File: src/rtl/regfile_mp.sv
// Multi-port register file: NRD combinational read ports, two byte-enabled write ports (B wins on overlap).
// Define REGFILE_BYPASS_EN to forward same-cycle write data to the read ports.
module regfile_mp #(
    parameter int DATA_W   = 32,
    parameter int ADDR_W   = 5,
    parameter int NRD      = 2,
    parameter int ZERO_REG = 1
) (
    input  logic                     clk,
    input  logic                     rst,
    input  logic [NRD*ADDR_W-1:0]    rd_addr,
    output logic [NRD*DATA_W-1:0]    rd_data,
    input  logic                     wa_en,
    input  logic [ADDR_W-1:0]        wa_addr,
    input  logic [DATA_W-1:0]        wa_data,
    input  logic [DATA_W/8-1:0]      wa_be,
    input  logic                     wb_en,
    input  logic [ADDR_W-1:0]        wb_addr,
    input  logic [DATA_W-1:0]        wb_data,
    input  logic [DATA_W/8-1:0]      wb_be,
    output logic                     collide,
    output logic [ADDR_W-1:0]        collide_addr
);

    localparam int DEPTH = 2**ADDR_W;
    localparam int NBYTE = DATA_W / 8;

    logic [DATA_W-1:0] mem [DEPTH];
    logic              hit;

    assign hit = wa_en && wb_en && (wa_addr == wb_addr);

    // Word as it will look after this edge: port A bytes first, then port B overrides.
    function automatic logic [DATA_W-1:0] merge_word(input logic [ADDR_W-1:0] addr,
                                                     input logic [DATA_W-1:0] base);
        logic [DATA_W-1:0] word;
        word = base;
        for (int k = 0; k < NBYTE; k++) begin
            if (wa_en && wa_addr == addr && wa_be[k]) word[k*8 +: 8] = wa_data[k*8 +: 8];
        end
        for (int k = 0; k < NBYTE; k++) begin
            if (wb_en && wb_addr == addr && wb_be[k]) word[k*8 +: 8] = wb_data[k*8 +: 8];
        end
        return word;
    endfunction

    // NOTE: the array is reset like any other flop because reset must read back zero on every address.
    always_ff @(posedge clk or negedge rst) begin
        if (!rst) begin
            for (int w = 0; w < DEPTH; w++) mem[w] <= '0;
        end else begin
            for (int w = 0; w < DEPTH; w++) begin
                // NOTE: non-blocking so every word samples the pre-edge contents.
                if (ZERO_REG == 0 || w != 0) mem[w] <= merge_word(ADDR_W'(w), mem[w]);
            end
        end
    end

    always_ff @(posedge clk or negedge rst) begin
        if (!rst) begin
            collide      <= 1'b0;
            collide_addr <= '0;
        end else begin
            collide <= hit;
            if (hit) collide_addr <= wa_addr;
        end
    end

    always_comb begin
        rd_data = '0;
        for (int i = 0; i < NRD; i++) begin
            logic [ADDR_W-1:0] ra;
            logic [DATA_W-1:0] rw;
            ra = rd_addr[i*ADDR_W +: ADDR_W];
            rw = mem[ra];
`ifdef REGFILE_BYPASS_EN
            rw = merge_word(ra, rw);
`else
            rw = rw;
`endif
            if (ZERO_REG != 0 && ra == '0) rw = '0;
            rd_data[i*DATA_W +: DATA_W] = rw;
        end
    end

endmodule

File: config.mk
export PLATFORM = ihp-sg13g2
export DESIGN_NAME = regfile_mp
export DESIGN_NICKNAME = d
export VERILOG_FILES = /design/src/rtl/regfile_mp.sv
export SDC_FILE = /design/constraint.sdc
export NUM_CORES = 2
export LEC_CHECK = 0
export BUFFER_PORTS_ARGS = -buffer_cell sg13g2_buf_2
export CORE_ASPECT_RATIO = 1.5
export CORE_UTILIZATION = 64
export DETAILED_ROUTE_END_ITERATION = 8
export PLACE_DENSITY = 0.84
export SLEW_MARGIN = 30
export SYNTH_ARGS = -nofsm -noshare
export SYNTH_HDL_FRONTEND = slang
export SYNTH_SLANG_ARGS = --single-unit
export TNS_END_PERCENT = 20
File: constraint.sdc
create_clock -name clk -period 1.8 [get_ports clk]
set_clock_uncertainty 0.1 [all_clocks]
set_input_delay 0.27 -clock clk [delete_from_list [all_inputs] [get_ports clk]]
set_output_delay 0.27 -clock clk [all_outputs]
set_load 0.005 [all_outputs]
==> impl_metrics.ini <==
[sta]
report.final.setup_viol = 46
max_freq_mhz = 523
hold_slack_ps = 101
fin_crit_sh = 1.06
drv_slew = 0
relSlewSlack = 0.840
hold_viol = 0
fin_ws_ps = -113
drv_fanout = 1
rsz0062_at_grt = true
finalCriticalPeriod_ps = 1910
worstMarginPinSlew_ps = 402

[min_path]
worstHoldEndpoint = collide
whs_path_depth = 4
worst_hold_path_type = input port to flip-flop
hp-start = wb_en

[worst_setup_path]
r2r_cells = 3
critPathLaunchType = input port
r2r-end = mem[510]
crit_path_max_fanout = 8
endpoint_kind = output pin
crit-reg2reg-launch = mem[510]
critical_path_class = input port to output pin
crit_arrival_ps = 1540
cp_data_required_time_ps = 1430
ff2ff_setup_slack_ps = 760

[clocking]
cts_sinks = 998
clock_latency_ps = 410
clk_pin_slew_ps = 30
root_buffer = buf_16
cts_buffers = 174
clock_path_buffers = 4
htreeDepth = 5
tritoncts = built

[final_layout]
nets = 6346
diodes = 0
multiInputGateArea_um2 = 65300
area_delta_synth_final_pct = 13.5
fillers = 7080
regArea_um2 = 49000
fin_util = 0.729
layout-drive-gt1-share = 0.199
fin_area_um2 = 140000

[logic_synthesis]
seq_area_frac_synth = 0.396
avgSynthCellArea_um2 = 23.4
syn_inst = 5290
netlist-cell-type-count = 33
synth_warnings = 1
syn_area_um2 = 124000
synth_ff_type = dfrbpq_1
syn_nets = 5386
synth_seq_cells = 998

[grt]
grt_max_degree = 17
antenna_found_initial = 0
grt_usage = 0.190
busiest_layer = Metal2
overflow = 0
grt_pass1_vias = 51000
use_metal4 = 0.0434
grt_pass1_wl_um = 475000
metal3_usage = 0.270
use_metal2 = 0.465

[detailed_routing]
via_per_inst = 8.62
metal3_wirelength_um = 136000
first_pass_iters = 7
vias = 53900
routed_wl_um = 342000
final_antenna_net_count = 0
metal4WireLength_um = 45600
initialDrtViolationCount = 5919
wl_per_cell_um = 54.7
metal2_length_um = 158000
drcViolationCount = 0

[placement]
gp_congestion = 0.618
place_ws_ps = -938
dpl-instance-area_um2 = 130000
dpl.hpwl_um = 253000
io_buffers = 165

[floorplanning]
n_tap_cell = 0
dieWidth_um = 394
design.die.area_um2 = 226000
start_util = 0.642
boundaryPins = 166
core_area_um2 = 192000
rows = 142
die_y_um = 573

[status]
violations = fanout limit, setup timing
status = complete, but fails checks

[flow_run]
cap_violations = 0

[power]
leakage_nw = 4650
finalPower_mw = 75.0
peakVddDrop_uv = 10500
powerDensity_nw_per_um2 = 534
## worst max-delay path by stage
stage,from,end,slack [ps],depth (start not counted)
detailed placement,rd_addr[5],rd_data[49],-940,12
finish,rd_addr[5],rd_data[48],-110,13
CTS,mem[653],rd_data[45],-180,6
global route,mem[749],rd_data[45],-280,6
global placement,rd_addr[6],rd_data[49],-350,10
floorplan,rd_addr[2],rd_data[26],200,6
## worst max-delay path: stages
cell and delay, ps:
buf_16 60, buf_16 70, buf_16 80, buf_16 80
buf_16 80, buf_16 80, buf_8 70, mux4_1 130
nor2b_2 130, a21oi_2 40, a221oi_1 230, buf_2 130
buf_2 70
## cells in the mapped netlist (2+ instances only)
cell      instances  area, µm²
buf_2           223       2020
buf_8            53       1250
buf_1           279       2020
mux2_1         2200      39900
nor4_1            2       21.8
xnor2_1           5       72.6
and2_1           11       99.8
dfrbpq_1        998      48900
nand4_1           4       43.5
mux4_1          443      16900
inv_1             8       43.5
buf_4           191       2770
nand3_1           7       63.5
nand2_2          46        501
o21ai_1          51        463
a21oi_1          15        136
nor2b_1          27        245
nand2_1         357       2590
nor3_1            9       81.6
nand2b_1         13        118
nor2_1           24        174
a221oi_1         32        464
nand2b_2          5       72.6
buf_16           35       1590
or2_1            13        118
a22oi_1         169       1830
a21o_1            8        102
nor3_2           31        506
nor4_2           14        305
nor2_2           14        152
## flip-flops by register name, summed over array words and instances, names as in the netlist
name and count:
collide 1, collide_addr 5, mem 992
## stage by stage
| stage | cells | setup TNS (ps) |
|---|---|---|
| 5_1_grt | 6252 | -7650 |
| 3_3_place_gp | 6001 | -7140 |
| 3_5_place_dp | 6005 | -24360 |
| 4_1_cts | 6232 | -2850 |
| 6_report | 6252 | -1930 |
| 2_1_floorplan | 5290 | 0 |
## per-layer routing
metal / share of wire / vias up
Metal1: - / 22900
Metal2: 0.46 / 26500
Metal3: 0.40 / 4315
Metal4: 0.13 / 211
Metal5: 0.0079 / -
## cell usage in the layout (no fill, tap or decap), types with 23 or more instances in the layout
cell type / instances
nand2_1: 316
dlygate4sd3_1: 40
o21ai_1: 51
mux2_1: 2195
buf_1: 715
dfrbpq_2: 77
a22oi_1: 169
nor2_1: 23
a221oi_1: 32
buf_8: 166
dfrbpq_1: 921
nand2_2: 87
mux4_1: 443
buf_4: 161
nor3_2: 34
buf_2: 444
buf_16: 216
## logic make-up (layout without fill, tap and decap cells)
kind of cell              count (synthesis)  after routing  share of synthesized area
and+or+nand+nor                         579            579                     0.0414
buffers and inverters                   789           1751                     0.0785
muxes                                  2644           2644                      0.460
AOI/OAI and AO/OA                       275            275                     0.0243
DFF                                     998            998                      0.396
xor gates and xnor gates                  5              5                   0.000587
## cell type report
cell class,instances,area share
Clock buffer,177,0.0572
Multi-Input combinational cell,3503,0.465
Sequential cell,998,0.350
Clock inverter,1,0.0000517
Timing Repair Buffer,1565,0.128
Inverter,8,0.000323
## power by group
group	internal (mW)	switching, mW
registers	36.6	2.95
logic	8.56	5.30
clock network	14.3	7.22
## timing repair
action	CTS	global route
hold buffers	34	6
pin swaps	51	19
endpoints found under the hold margin	104	6
endpoints found under the setup margin	64	64
gates resized for setup	204	41
setup buffers	19	14
cloned	0	0
Power figures use the tool's default switching activity.
